==> src/rtl/z80_bus_master.sv <==
// Z80 bus-cycle initiator: turns simple commands into M1 / MEM / IO cycles on the buffered
// Z80 bus, with WAIT_N stretching, refresh addressing and BUSRQ_N/BUSAK_N bus handoff.
module z80_bus_master #(
    parameter int WAIT_TIMEOUT = 16,
    parameter int REFRESH_BITS = 7
) (
    input  logic        B_PHI,
    input  logic        RST_N,
    input  logic        cmd_valid,
    output logic        cmd_ready,
    input  logic [2:0]  cmd_type,
    input  logic [15:0] cmd_addr,
    input  logic [7:0]  cmd_wdata,
    output logic        rsp_valid,
    output logic [7:0]  rsp_rdata,
    output logic        rsp_err,
    output logic [15:0] BA,
    output logic [7:0]  BD_O,
    output logic        BD_OE,
    input  logic [7:0]  BD_I,
    output logic        BMREQ_N,
    output logic        IORQ_N,
    output logic        BRD_N,
    output logic        N_BWR,
    output logic        BM1_N,
    output logic        BRFSH_N,
    output logic        BUS_OE,
    input  logic        WAIT_N,
    input  logic        BUSRQ_N,
    output logic        BUSAK_N
);

    localparam int WCW = $clog2(WAIT_TIMEOUT + 2);

    typedef enum logic [2:0] {
        ST_IDLE, ST_T1, ST_T2, ST_TW, ST_T3, ST_T4, ST_BREL
    } state_e;

    typedef enum logic [2:0] {
        CMD_M1   = 3'd0,
        CMD_MRD  = 3'd1,
        CMD_MWR  = 3'd2,
        CMD_IORD = 3'd3,
        CMD_IOWR = 3'd4
    } cmd_e;

    state_e                  state_q, state_d;
    cmd_e                    kind_q, kind_d;
    logic [15:0]             addr_q, addr_d;
    logic [7:0]              wdata_q, wdata_d;
    logic [7:0]              opcode_q, opcode_d;
    logic [WCW-1:0]          wait_cnt_q, wait_cnt_d;
    logic [REFRESH_BITS-1:0] rfsh_q, rfsh_d;

    logic        done, abort;
    logic [7:0]  done_rdata;
    logic        is_io_q;

    logic        cmd_ready_d, rsp_valid_d, rsp_err_d;
    logic [7:0]  rsp_rdata_d, bd_o_d;
    logic [15:0] ba_d;
    logic        bd_oe_d, mreq_n_d, iorq_n_d, rd_n_d, wr_n_d, m1_n_d, rfsh_n_d;
    logic        bus_oe_d, busak_n_d;

    assign is_io_q = (kind_q == CMD_IORD) || (kind_q == CMD_IOWR);

    // Sequencing: one pass per T-state.
    always_comb begin
        // NOTE: every variable gets a default first so no path through the case infers a latch.
        state_d    = state_q;
        kind_d     = kind_q;
        addr_d     = addr_q;
        wdata_d    = wdata_q;
        opcode_d   = opcode_q;
        wait_cnt_d = wait_cnt_q;
        rfsh_d     = rfsh_q;
        done       = 1'b0;
        abort      = 1'b0;
        done_rdata = 8'h00;
        case (state_q)
            ST_IDLE: begin
                // A bus request pre-empts the handshake; the command stays pending.
                if (!BUSRQ_N) begin
                    state_d = ST_BREL;
                end else if (cmd_valid) begin
                    if (cmd_type > 3'd4) begin
                        done  = 1'b1;
                        abort = 1'b1;
                    end else begin
                        state_d = ST_T1;
                        kind_d  = cmd_e'(cmd_type);
                        addr_d  = cmd_addr;
                        wdata_d = cmd_wdata;
                    end
                end
            end
            ST_T1: state_d = ST_T2;
            ST_T2: begin
                wait_cnt_d = WCW'(1);
                if (is_io_q || !WAIT_N) begin
                    state_d = ST_TW;
                end else begin
                    state_d  = ST_T3;
                    opcode_d = BD_I;
                end
            end
            ST_TW: begin
                if (WAIT_N) begin
                    state_d  = ST_T3;
                    opcode_d = BD_I;
                end else if (WAIT_TIMEOUT != 0 && wait_cnt_q >= WCW'(WAIT_TIMEOUT)) begin
                    state_d = ST_IDLE;
                    done    = 1'b1;
                    abort   = 1'b1;
                end else if (wait_cnt_q != '1) begin
                    wait_cnt_d = wait_cnt_q + WCW'(1);
                end
            end
            ST_T3: begin
                if (kind_q == CMD_M1) begin
                    state_d = ST_T4;
                end else begin
                    done = 1'b1;
                    if (kind_q == CMD_MRD || kind_q == CMD_IORD) done_rdata = BD_I;
                    state_d = BUSRQ_N ? ST_IDLE : ST_BREL;
                end
            end
            ST_T4: begin
                rfsh_d     = rfsh_q + REFRESH_BITS'(1);
                done       = 1'b1;
                done_rdata = opcode_q;
                state_d    = BUSRQ_N ? ST_IDLE : ST_BREL;
            end
            ST_BREL: if (BUSRQ_N) state_d = ST_IDLE;
            default: state_d = ST_IDLE;
        endcase
    end

    // Bus outputs are decoded from the next state so they register in step with it.
    always_comb begin
        ba_d        = '0;
        bd_o_d      = '0;
        bd_oe_d     = 1'b0;
        mreq_n_d    = 1'b1;
        iorq_n_d    = 1'b1;
        rd_n_d      = 1'b1;
        wr_n_d      = 1'b1;
        m1_n_d      = 1'b1;
        rfsh_n_d    = 1'b1;
        bus_oe_d    = 1'b1;
        busak_n_d   = 1'b1;
        cmd_ready_d = 1'b0;
        rsp_valid_d = done;
        rsp_err_d   = abort;
        rsp_rdata_d = done_rdata;
        case (state_d)
            ST_IDLE: cmd_ready_d = 1'b1;
            ST_BREL: begin
                busak_n_d = 1'b0;
                bus_oe_d  = 1'b0;
            end
            default: begin
                case (kind_d)
                    CMD_M1: begin
                        mreq_n_d = 1'b0;
                        if (state_d == ST_T3 || state_d == ST_T4) begin
                            rfsh_n_d                  = 1'b0;
                            ba_d[REFRESH_BITS-1:0]    = rfsh_q;
                        end else begin
                            ba_d   = addr_d;
                            m1_n_d = 1'b0;
                            rd_n_d = 1'b0;
                        end
                    end
                    CMD_MRD: begin
                        ba_d     = addr_d;
                        mreq_n_d = 1'b0;
                        rd_n_d   = 1'b0;
                    end
                    CMD_MWR: begin
                        ba_d     = addr_d;
                        mreq_n_d = 1'b0;
                        bd_oe_d  = 1'b1;
                        bd_o_d   = wdata_d;
                        wr_n_d   = (state_d == ST_T1);
                    end
                    CMD_IORD: begin
                        ba_d     = addr_d;
                        iorq_n_d = (state_d == ST_T1);
                        rd_n_d   = (state_d == ST_T1);
                    end
                    CMD_IOWR: begin
                        ba_d     = addr_d;
                        iorq_n_d = (state_d == ST_T1);
                        wr_n_d   = (state_d == ST_T1);
                        bd_oe_d  = 1'b1;
                        bd_o_d   = wdata_d;
                    end
                    default: ;
                endcase
            end
        endcase
    end

    // NOTE: state registers use non-blocking assignments so every flop samples pre-edge values.
    always_ff @(posedge B_PHI or negedge RST_N) begin
        if (!RST_N) begin
            state_q    <= ST_IDLE;
            kind_q     <= CMD_M1;
            addr_q     <= '0;
            wdata_q    <= '0;
            opcode_q   <= '0;
            wait_cnt_q <= '0;
            rfsh_q     <= '0;
            cmd_ready  <= 1'b1;
            rsp_valid  <= 1'b0;
            rsp_rdata  <= '0;
            rsp_err    <= 1'b0;
            BA         <= '0;
            BD_O       <= '0;
            BD_OE      <= 1'b0;
            BMREQ_N    <= 1'b1;
            IORQ_N     <= 1'b1;
            BRD_N      <= 1'b1;
            N_BWR      <= 1'b1;
            BM1_N      <= 1'b1;
            BRFSH_N    <= 1'b1;
            BUS_OE     <= 1'b1;
            BUSAK_N    <= 1'b1;
        end else begin
            state_q    <= state_d;
            kind_q     <= kind_d;
            addr_q     <= addr_d;
            wdata_q    <= wdata_d;
            opcode_q   <= opcode_d;
            wait_cnt_q <= wait_cnt_d;
            rfsh_q     <= rfsh_d;
            cmd_ready  <= cmd_ready_d;
            rsp_valid  <= rsp_valid_d;
            rsp_rdata  <= rsp_rdata_d;
            rsp_err    <= rsp_err_d;
            BA         <= ba_d;
            BD_O       <= bd_o_d;
            BD_OE      <= bd_oe_d;
            BMREQ_N    <= mreq_n_d;
            IORQ_N     <= iorq_n_d;
            BRD_N      <= rd_n_d;
            N_BWR      <= wr_n_d;
            BM1_N      <= m1_n_d;
            BRFSH_N    <= rfsh_n_d;
            BUS_OE     <= bus_oe_d;
            BUSAK_N    <= busak_n_d;
        end
    end

endmodule

==> config.mk <==
export PLATFORM = asap7
export DESIGN_NAME = z80_bus_master
export DESIGN_NICKNAME = d
export VERILOG_FILES = /design/src/rtl/z80_bus_master.sv
export SDC_FILE = /design/constraint.sdc
export NUM_CORES = 1
export LEC_CHECK = 0
export BUFFER_PORTS_ARGS = -buffer_cell BUFx2_ASAP7_75t_R
export CAP_MARGIN = 20
export CORE_ASPECT_RATIO = 1.25
export CORE_MARGIN = 1
export CORE_UTILIZATION = 30
export CORNER = BC
export CTS_CLUSTER_SIZE = 25
export DETAILED_ROUTE_END_ITERATION = 16
export PLACE_DENSITY_LB_ADDON = 0.25
export RECOVER_POWER = 50
export SYNTH_ARGS = -nofsm -noshare
export SYNTH_HDL_FRONTEND = slang
export SYNTH_SLANG_ARGS = --single-unit
==> constraint.sdc <==
# times in ps, capacitances in fF
create_clock -name B_PHI -period 270 [get_ports B_PHI]
set_input_delay 27 -clock B_PHI [delete_from_list [all_inputs] [get_ports B_PHI]]
set_output_delay 27 -clock B_PHI [all_outputs]
set_load 2 [all_outputs]
==> results of run 1 <==
## placed cells by master (no fill, tap or decap), types with 2 or more instances in the layout
master	n
INVx2	2
AOI21x1	2
AND3x1	7
BUFx4	9
AO22x1	15
NAND2x1	36
NOR2x1	5
OR4x1	8
AO21x1	18
BUFx2	130
CKINVDCx5p33	2
INVx1	71
XNOR2x2	7
OR3x1	7
OA21x2	29
OR2x2	9
TIEHIx1	93
AND4x1	5
XOR2x2	2
OAI21x1	4
INVx3	2
DFFASRHQNx1	93
AND2x2	31
BUFx3	10
## metrics by stage
stage	setup WS [ps]	area, um^2	hold slack (ps)	util, %
final	10.9	78.9	2.35	40.1
after global routing	1.09	78.9	0.608	40.1
after CTS	7.34	79.0	1.47	40.1
after detailed placement	10.4	73.5	41.9	37.3
after global placement	13.8	73.5	41.8	37.3
after floorplan	31.0	64.1	1.21	-
## state kept, by name, summed over array words and instances, names as in the netlist, 3 cells and up
signal,cells
wait_cnt_q,5
kind_q,3
rsp_rdata,8
opcode_q,8
addr_q,16
BA,16
wdata_q,8
BD_O,8
state_q,3
rfsh_q,7
## routing by layer
| metal | GRT usage [%] | up-vias |
|---|---|---|
| M6 | 0 | 0 |
| M2 | 11.1 | 2157 |
| M1 | - | 1573 |
| M7 | 0 | - |
| M4 | 1.43 | 57 |
| M3 | 11.4 | 184 |
| M5 | 2.17 | 0 |
## worst reg2reg max path, delay by kind of cell, from the launching register on
kind	cells	stage delay (ps)
and+or+nand+nor	4	87
DFF	1	66
buffers and inverters	1	48
AOI/OAI and AO/OA	2	44
## where the power goes
part / switching, mW / leakage, nW / internal [mW] / total, mW
clock network: 0.184 / 1.43 / 0.136 / 0.319
registers: 0.102 / 10.6 / 0.746 / 0.848
logic: 0.460 / 23.7 / 0.491 / 0.951
total: 0.746 / 35.7 / 1.37 / 2.12
## timing repair
| action | CTS | global route |
|---|---|---|
| setup buffers | 0 | 0 |
| endpoints found under the hold margin | 61 | 0 |
| resized for setup | 0 | 0 |
| hold buffers | 45 | 0 |
## cell type report
type | instances | share of cell area [%]
Sequential cell | 93 | 44.7
Multi-Input combinational cell | 199 | 25.9
Timing Repair Buffer | 140 | 13.1
Tie cell | 93 | 5.15
Tap cell | 116 | 4.29
Inverter | 73 | 4.08
Clock buffer | 11 | 1.68
Clock inverter | 5 | 1.13
## kinds of logic after synthesis
kind of cell | Yosys count | share of synthesized area, %
other | 1 | 0.0728
xor gates and xnor gates | 9 | 2.40
buffers and inverters | 86 | 7.21
DFF | 93 | 58.7
and+or+nand+nor | 113 | 17.3
adders and majority gates | 1 | 0.218
AOI/OAI and AO/OA | 76 | 14.1
## how the worst max path moves through the flow
| stage | from | end | slack [ps] | cells past startpoint |
|---|---|---|---|---|
| 2_1_floorplan | state_q[2] | BA[6] | 31 | 9 |
| 3_3_place_gp | state_q[0] | IORQ_N | 14 | 7 |
| 3_5_place_dp | state_q[0] | IORQ_N | 10 | 7 |
| 4_1_cts | state_q[0] | IORQ_N | 7 | 7 |
| 5_1_grt | state_q[0] | IORQ_N | 1 | 7 |
| 6_report | state_q[0] | IORQ_N | 11 | 7 |
==> results.md, run 1 <==
* Outcome: completed
* I/O pin total at 84
* Synth async-reset ratio at 100%
* Ys flop type: DFFASRHQNx1
* Placement Rows at 58
* Die span in y at 17.8 um
* Final Critical Period at 259 ps
* Most Frequent Cell on Critical Path: NAND2x1
* Routed wire length at 1130 um
* Maximum VDD drop at 4.37 mV
* Worst-Margin Slew at 124 ps
* Clk buf depth at 2
* Synth warn at 1
* Iter 0 DRT Violations at 99
* Commonest cells post-synth: DFFASRHQNx1 (93), INVx1 (71), NAND2x1 (36)
* Pwr Total at 2.12 mW
* CTS Buf Count at 9
* Fill count at 1,030
* CP max-delay cell: DFFASRHQNx1
* Post-synthesis cell count at 379
* CTS Sinks at 93
* DR top layer: M5
* Worst r2r src: state_q[0]
* WL M3 at 575 um
* Drt via density at 5.44
* Most frequent cell after synthesis: DFFASRHQNx1
* Data required time of the critical path at 304 ps
* I/O Buffers at 83
* WS Path Type: reg2reg
* Synth cell types at 36
* WP buf/inv at 1
* Die Wd at 14.7 um
* RSZ-0062 raised after global routing: no
* First-pass GRT wire length at 1820 um
* Synth area leader: DFFASRHQNx1
* Max-cap violations at 0
* Syn avg cell area at 0.158 um^2
* Final Hold Viols at 0
* Clk root buf: BUFx4
* Worst Path Max Fanout at 45
* Area growth syn-to-layout at 31.4%
* Wire length on M2 at 417 um
* Wire per inst at 1.54 um
* Final Non-Filler Cells at 730
* Sequential fraction of the synthesis area at 58.7%
* Worst hold path endpoint: addr_q[7]
* Hold wc startpoint: cmd_addr[7]
* Vias in the first global route at 3,985
* Leak at 35.7 nW
* Reg area at 35.3 um^2
* Reg clk slew, reported paths at 22 ps
* Drt pass-1 iters at 6
* Area fraction of the dominant cell type after synthesis at 58.7%
* Grt total ovfl at 0
* GPL Wtd Cong at 0.550
* Post-route ant nets at 0
* M4 wire len at 84 um
* Vias at 3,971
* Critical-path cell list: AND5x2 > NAND2x1 > BUFx3 > OA21x2 > OR3x1 > OAI21x1 > NAND2x1
* Reg2reg setup slack at 11 ps
* Setup_tns at 0 ps
* Crit path arrival time at 293 ps
* Largest cells by area after synthesis: DFFASRHQNx1 (59%), NAND2x1 (5.2%), INVx1 (5.2%)
* FMAX at 3860 MHz
* Largest net degree at the start of global routing at 46
* Starting density of the core at 30.5%
* DP Cell Count at 669
* Diodes inserted at 0
* Reg2reg path depth at 7
* Final worst-path cycle share at 96.0%
* GRT Total Usage at 5.35%
* CTS tree: built
* Slew Viols, Final at 0
* Critical R2R Capture: IORQ_N
* Delay-heaviest family, CP: simple AND/OR/NAND/NOR gates
* Worst skew pair latency at 48 ps
* Post-DP HPWL at 846 um
* PD cells at 26,800 nW/um^2
* Final setup fails at 0
* Tightest Hold Check Type: in2reg
* Final Skew at 3.36 ps
* Critical Path End Type: register
* Max incr delay on CP at 66 ps
* Die area at 261 um^2
* CTS HTree Levels at 3
* Area occupied by multi-input gates at 20.4 um^2
* Final #Nets at 649
* Slew margin rel. at 61.2%
* Area of the core at 197 um^2
* Hold Crit Depth at 3
* Startpoint types: register
* Layout cell share with drive strength beyond 1 at 39.7%
* DRC violations left at 0
* Post-Syn Area at 60.1 um^2
* Register bit total from synthesis at 93
No activity file was read; power rests on OpenSTA's default activity.
==> inputs of run 2 (changes only) <==
--- a/config.mk
+++ b/config.mk
@@ -14,7 +14,6 @@
 export CTS_CLUSTER_SIZE = 25
 export DETAILED_ROUTE_END_ITERATION = 16
 export PLACE_DENSITY_LB_ADDON = 0.25
-export RECOVER_POWER = 50
 export SYNTH_ARGS = -nofsm -noshare
 export SYNTH_HDL_FRONTEND = slang
 export SYNTH_SLANG_ARGS = --single-unit
==> results.md, run 2 (synthesized netlist as in run 1, its figures left out) <==
* Slew margin rel. at 64.5% (+3.3 points)
* GPL Wtd Cong at 0.550 (unchanged)
* Drt via density at 5.44 (unchanged)
* Area growth syn-to-layout at 31.6%
* Critical Path End Type: register
* Worst skew pair latency at 48 ps (about the same)
* Post_cts resized at 0 (unchanged)
* Commonest cells after routing, fill and taps aside: BUFx2 (128), DFFASRHQNx1 (93), TIEHIx1 (93)
* Die area at 261 um^2 (unchanged)
* Worst hold path endpoint: addr_q[7]
* Die Wd at 14.7 um (unchanged)
* I/O Buffers at 83 (unchanged)
* Max-cap violations at 0 (unchanged)
* Slew Viols, Final at 0 (unchanged)
* Die span in y at 17.8 um (unchanged)
* Starting density of the core at 30.5% (unchanged)
* Worst r2r src: state_q[0]
* Leak at 35.8 nW (+0.30%)
* Data required time of the critical path at 304 ps (about the same)
* Placement Rows at 58 (unchanged)
* CTS Buf Count at 9 (unchanged)
* Final Cell Area at 79.0 um^2 (+0.11%)
* Area of the core at 197 um^2 (unchanged)
* PD cells at 26,800 nW/um^2 (about the same)
* Post-DP HPWL at 846 um (unchanged)
* CTS Sinks at 93 (unchanged)
* Final Skew at 3.36 ps (+0.0000300 ps)
* Grt total ovfl at 0 (unchanged)
* Final setup fails at 0 (unchanged)
* Diodes inserted at 0 (unchanged)
* Iter 0 DRT Violations at 99 (unchanged)
* WS Path Type: reg2reg
* Outcome: completed
* Tightest Hold Check Type: in2reg
* Startpoint types: register
* Area after DPL at 73.5 um^2 (unchanged)
* GRT Total Usage at 5.35% (unchanged)
* Routed wire length at 1130 um (unchanged)
* Vias in the first global route at 3,985 (unchanged)
* DRC violations left at 0 (unchanged)
* Final worst-path cycle share at 96.0% (unchanged)
* Reg clk slew, reported paths at 22 ps (about the same)
* Largest net degree at the start of global routing at 46 (unchanged)
* First-pass GRT wire length at 1820 um (unchanged)
* FMAX at 3860 MHz (unchanged)
* Post-route ant nets at 0 (unchanged)
* Reg2reg path depth at 7 (unchanged)
* Hold Crit Depth at 3 (unchanged)
* Critical R2R Capture: IORQ_N
* Drt pass-1 iters at 6 (unchanged)
* Wire per inst at 1.54 um (unchanged)
* Maximum VDD drop at 4.37 mV (about the same)
* Worst Path Max Fanout at 45 (unchanged)
* Reg2reg setup slack at 11 ps (about the same)
* Final Hold Viols at 0 (unchanged)
* Setup_tns at 0 ps (unchanged)
* Hold wc startpoint: cmd_addr[7]
* Clk root buf: BUFx4
* Layout cell share with drive strength beyond 1 at 39.7% (unchanged)
* Final #Nets at 649 (unchanged)
* RSZ-0062 raised after global routing: no
* Clk buf depth at 2 (unchanged)
* Worst-Margin Slew at 114 ps (-10.5 ps)
* CTS tree: built
* Vias at 3,971 (unchanged)
* Crit path arrival time at 293 ps (about the same)
* Final Critical Period at 259 ps (unchanged)
* Top flop regs: BA x16, addr_q x16
* CTS HTree Levels at 3 (unchanged)
* I/O pin total at 84 (unchanged)
* Most common cell after layout, fill and taps aside: BUFx2
[run 2: critical path: stages, from the launching register on]
cell and delay, ps:
DFFASRHQNx1 66, AND5x2 44, NAND2x1 18, BUFx3 48, OA21x2 33, OR3x1 16, OAI21x1 9, NAND2x1 9
[run 2: worst max-delay path by stage]
stage,start,to,slack (ps),depth (start not counted)
after CTS,state_q[0],IORQ_N,7,7
after global routing,state_q[0],IORQ_N,1,7
after global placement,state_q[0],IORQ_N,14,7
final,state_q[0],IORQ_N,11,7
after floorplan,state_q[2],BA[6],31,9
after detailed placement,state_q[0],IORQ_N,10,7
[run 2: cell type report]
class	instances	area, um^2
fillers	1027	118
flip-flops and latches	93	35.3
multi-input cells	199	20.4
repair buffers	140	10.4
tie cells	93	4.07
well taps	116	3.38
inverters	73	3.22
clock buffers	11	1.33
clock inverters	5	0.889
[run 2: per-stage QoR]
step | std cells | hold WS [ps] | utilization [%] | total power [mW] | setup WS (ps)
CTS | 730 | 1.47 | 40.1 | 2.14 | 7.34
global route | 730 | 0.608 | 40.1 | 2.20 | 1.09
detailed placement | 669 | 41.9 | 37.3 | 1.81 | 10.4
global placement | 669 | 41.8 | 37.3 | 1.80 | 13.8
finish | 730 | 2.35 | 40.1 | 2.12 | 10.9
floorplan | 471 | 1.21 | - | 1.63 | 31.0
[run 2: layer usage]
metal	share of wire, %	routed length, um	GRT usage [%]
M5	4.4	49	2.17
M6	0	0	0
M3	51	575	11.4
M2	37	417	11.1
M7	0	0	0
M4	7.5	84	1.43
[run 2: report_power, final]
group          internal, mW  leakage [nW]  switching (mW)
clock                 0.136          1.43           0.184
combinational         0.491          23.8           0.461
sequential            0.746          10.6           0.102
[run 2: timing repair]
action,4_1_cts,5_1_grt
setup endpoints to repair,0,0
hold endpoints to repair,61,0
setup buffers,0,0
hold buffers,45,0
==> inputs of run 3 (changes only) <==
--- a/config.mk
+++ b/config.mk
@@ -13,6 +13,7 @@
 export CORNER = BC
 export CTS_CLUSTER_SIZE = 25
 export DETAILED_ROUTE_END_ITERATION = 16
+export HOLD_SLACK_MARGIN = 10.0
 export PLACE_DENSITY_LB_ADDON = 0.25
 export SYNTH_ARGS = -nofsm -noshare
 export SYNTH_HDL_FRONTEND = slang
==> results.md, run 3 (synthesized netlist as in run 1, its figures left out) <==
* Worst-Margin Slew at 111 ps (-2.86 ps)
* Vias at 4,143 (+4.3%)
* Wire per inst at 1.51 um (-1.8%)
* Layout cell share with drive strength beyond 1 at 42.7% (+3.0 points)
* Reg area at 35.3 um^2 (unchanged)
* Max-cap violations at 0 (unchanged)
* Final Critical Period at 260 ps (+1.05 ps)
* Fill count at 1,047 (+1.9%)
* Reg clk slew, reported paths at 22 ps (about the same)
* PD cells at 26,200 nW/um^2 (-2.4%)
* Outcome: completed
* Post-route ant nets at 0 (unchanged)
* Top flop regs: BA x16, addr_q x16
* Area occupied by multi-input gates at 20.4 um^2 (unchanged)
* Setup ws final at 9.84 ps (-1.05 ps)
* DP Worst Slack at 10.4 ps (unchanged)
* Combinational power share at 45.1% (+0.2 points)
* Commonest cells after routing, fill and taps aside: BUFx2 (160), DFFASRHQNx1 (93), TIEHIx1 (93)
* FMAX at 3840 MHz (-0.40%)
* Startpoint types: register
* Post-DP HPWL at 846 um (unchanged)
* Leak at 37.2 nW (+3.9%)
* WS Path Type: reg2reg
* Sw Share at 35.2% (about the same)
* Final Hold Viols at 0 (unchanged)
* Critical Path End Type: register
* GRT Total Usage at 5.45% (+0.10 points)
* Area growth syn-to-layout at 35.4%
* Grt total ovfl at 0 (unchanged)
* Clk buf depth at 2 (unchanged)
* Starting density of the core at 30.5% (unchanged)
* I/O pin total at 84 (unchanged)
* Data required time of the critical path at 304 ps (about the same)
* Final Core Density at 41.3% (+1.2 points)
* CTS Buf Count at 9 (unchanged)
* Internal power at 1.38 mW (+0.54%)
* Crit path arrival time at 295 ps (about the same)
* Drt pass-1 iters at 4 (-2)
* Final Skew at 3.45 ps (+0.0888 ps)
* Maximum VDD drop at 4.38 mV (+0.28%)
* Die span in y at 17.8 um (unchanged)
* Final setup fails at 0 (unchanged)
* Final worst-path cycle share at 96.4% (+0.39 points)
* Clock Power Share at 15.0% (about the same)
* Final #Nets at 681 (+4.9%)
* GPL Wtd Cong at 0.550 (unchanged)
* Routed wire length at 1150 um (+2.5%)
* First-pass GRT wire length at 1870 um (+2.4%)
* Area of the core at 197 um^2 (unchanged)
* Die Wd at 14.7 um (unchanged)
* Worst Path Max Fanout at 45 (unchanged)
* I/O Buffers at 83 (unchanged)
* Slew Viols, Final at 0 (unchanged)
* Postcts setup bufs at 0 (unchanged)
* Die area at 261 um^2 (unchanged)
* RSZ-0062 raised after global routing: no
* Worst skew pair latency at 49 ps (about the same)
* Iter 0 DRT Violations at 127 (+28%)
* DRC violations left at 0 (unchanged)
* Tightest Hold Check Type: in2reg
* Slew margin rel. at 65.4% (+0.89 points)
* Most common cell after layout, fill and taps aside: BUFx2
* Drt via density at 5.44 (about the same)
* CTS Sinks at 93 (unchanged)
* Diodes inserted at 0 (unchanged)
* Reg power frac at 39.8% (-0.2 points)
* Placement Rows at 58 (unchanged)
* Largest net degree at the start of global routing at 46 (unchanged)
* Vias in the first global route at 4,150 (+4.1%)
* Switching power at 0.750 mW (+0.50%)
* Clk root buf: BUFx4
* Setup_tns at 0 ps (unchanged)
* CTS tree: built
* CTS HTree Levels at 3 (unchanged)
## run 3: worst max-delay path: stages, from the launching register on
cell	delay [ps]
DFFASRHQNx1	66
AND5x2	44
NAND2x1	18
BUFx3	49
OA21x2	33
OR3x1	16
OAI21x1	9
NAND2x1	9
## run 3: worst paths after layout
kind                          startpoint  slack, ps  depth (start not counted)       endpoint
max                           state_q[0]         10                          7         IORQ_N
min                              BD_I[4]         13                          4   rsp_rdata[4]
max reg2reg                   state_q[0]         10                          7         IORQ_N
min reg2reg                wait_cnt_q[0]         45                          1  wait_cnt_q[0]
max in group asynchronous          RST_N        195                          5      rsp_valid
min in group asynchronous          RST_N         19                          4          BM1_N
## run 3: area by class of cell
type / instances / share of cell area [%]
clock inverters: 5 / 1.09
tie cells: 93 / 5.00
clock buffers: 11 / 1.63
inverters: 73 / 3.96
flip-flops and latches: 93 / 43.3
multi-input cells: 199 / 25.1
repair buffers: 172 / 15.7
well taps: 116 / 4.16
## run 3: metal layers
| layer | track usage [%] | up-vias | wire, um |
|---|---|---|---|
| M1 | - | 1637 | - |
| M2 | 11.2 | 2271 | 425 |
| M3 | 11.8 | 174 | 598 |
| M4 | 1.47 | 61 | 79 |
| M5 | 2.17 | 0 | 50 |
| M6 | 0 | 0 | 0 |
| M7 | 0 | - | 0 |
## run 3: repair_timing
item / CTS / global route
hold endpoints to repair: 89 / 2
hold buffers: 75 / 2
resized for setup: 0 / 0
endpoints found under the setup margin: 0 / 0
## run 3: power by group through the flow
stage / combinational (mW) / sequential (mW) / clock [mW]
after floorplan: 0.781 / 0.846 / 0
after detailed placement: 0.941 / 0.865 / 0
final: 0.962 / 0.848 / 0.320
after global placement: 0.935 / 0.863 / 0
after global routing: 1.01 / 0.858 / 0.340
after CTS: 0.968 / 0.849 / 0.327
## run 3: metrics by stage
| step | instances | instance area, um^2 | hold WS (ps) | power (mW) |
|---|---|---|---|---|
| finish | 762 | 81.3 | 12.7 | 2.13 |
| global route | 762 | 81.3 | 10.6 | 2.21 |
| CTS | 760 | 81.2 | 10.4 | 2.15 |
| detailed placement | 669 | 73.5 | 41.9 | 1.81 |
| global placement | 669 | 73.5 | 41.8 | 1.80 |
| floorplan | 471 | 64.1 | 1.21 | 1.63 |
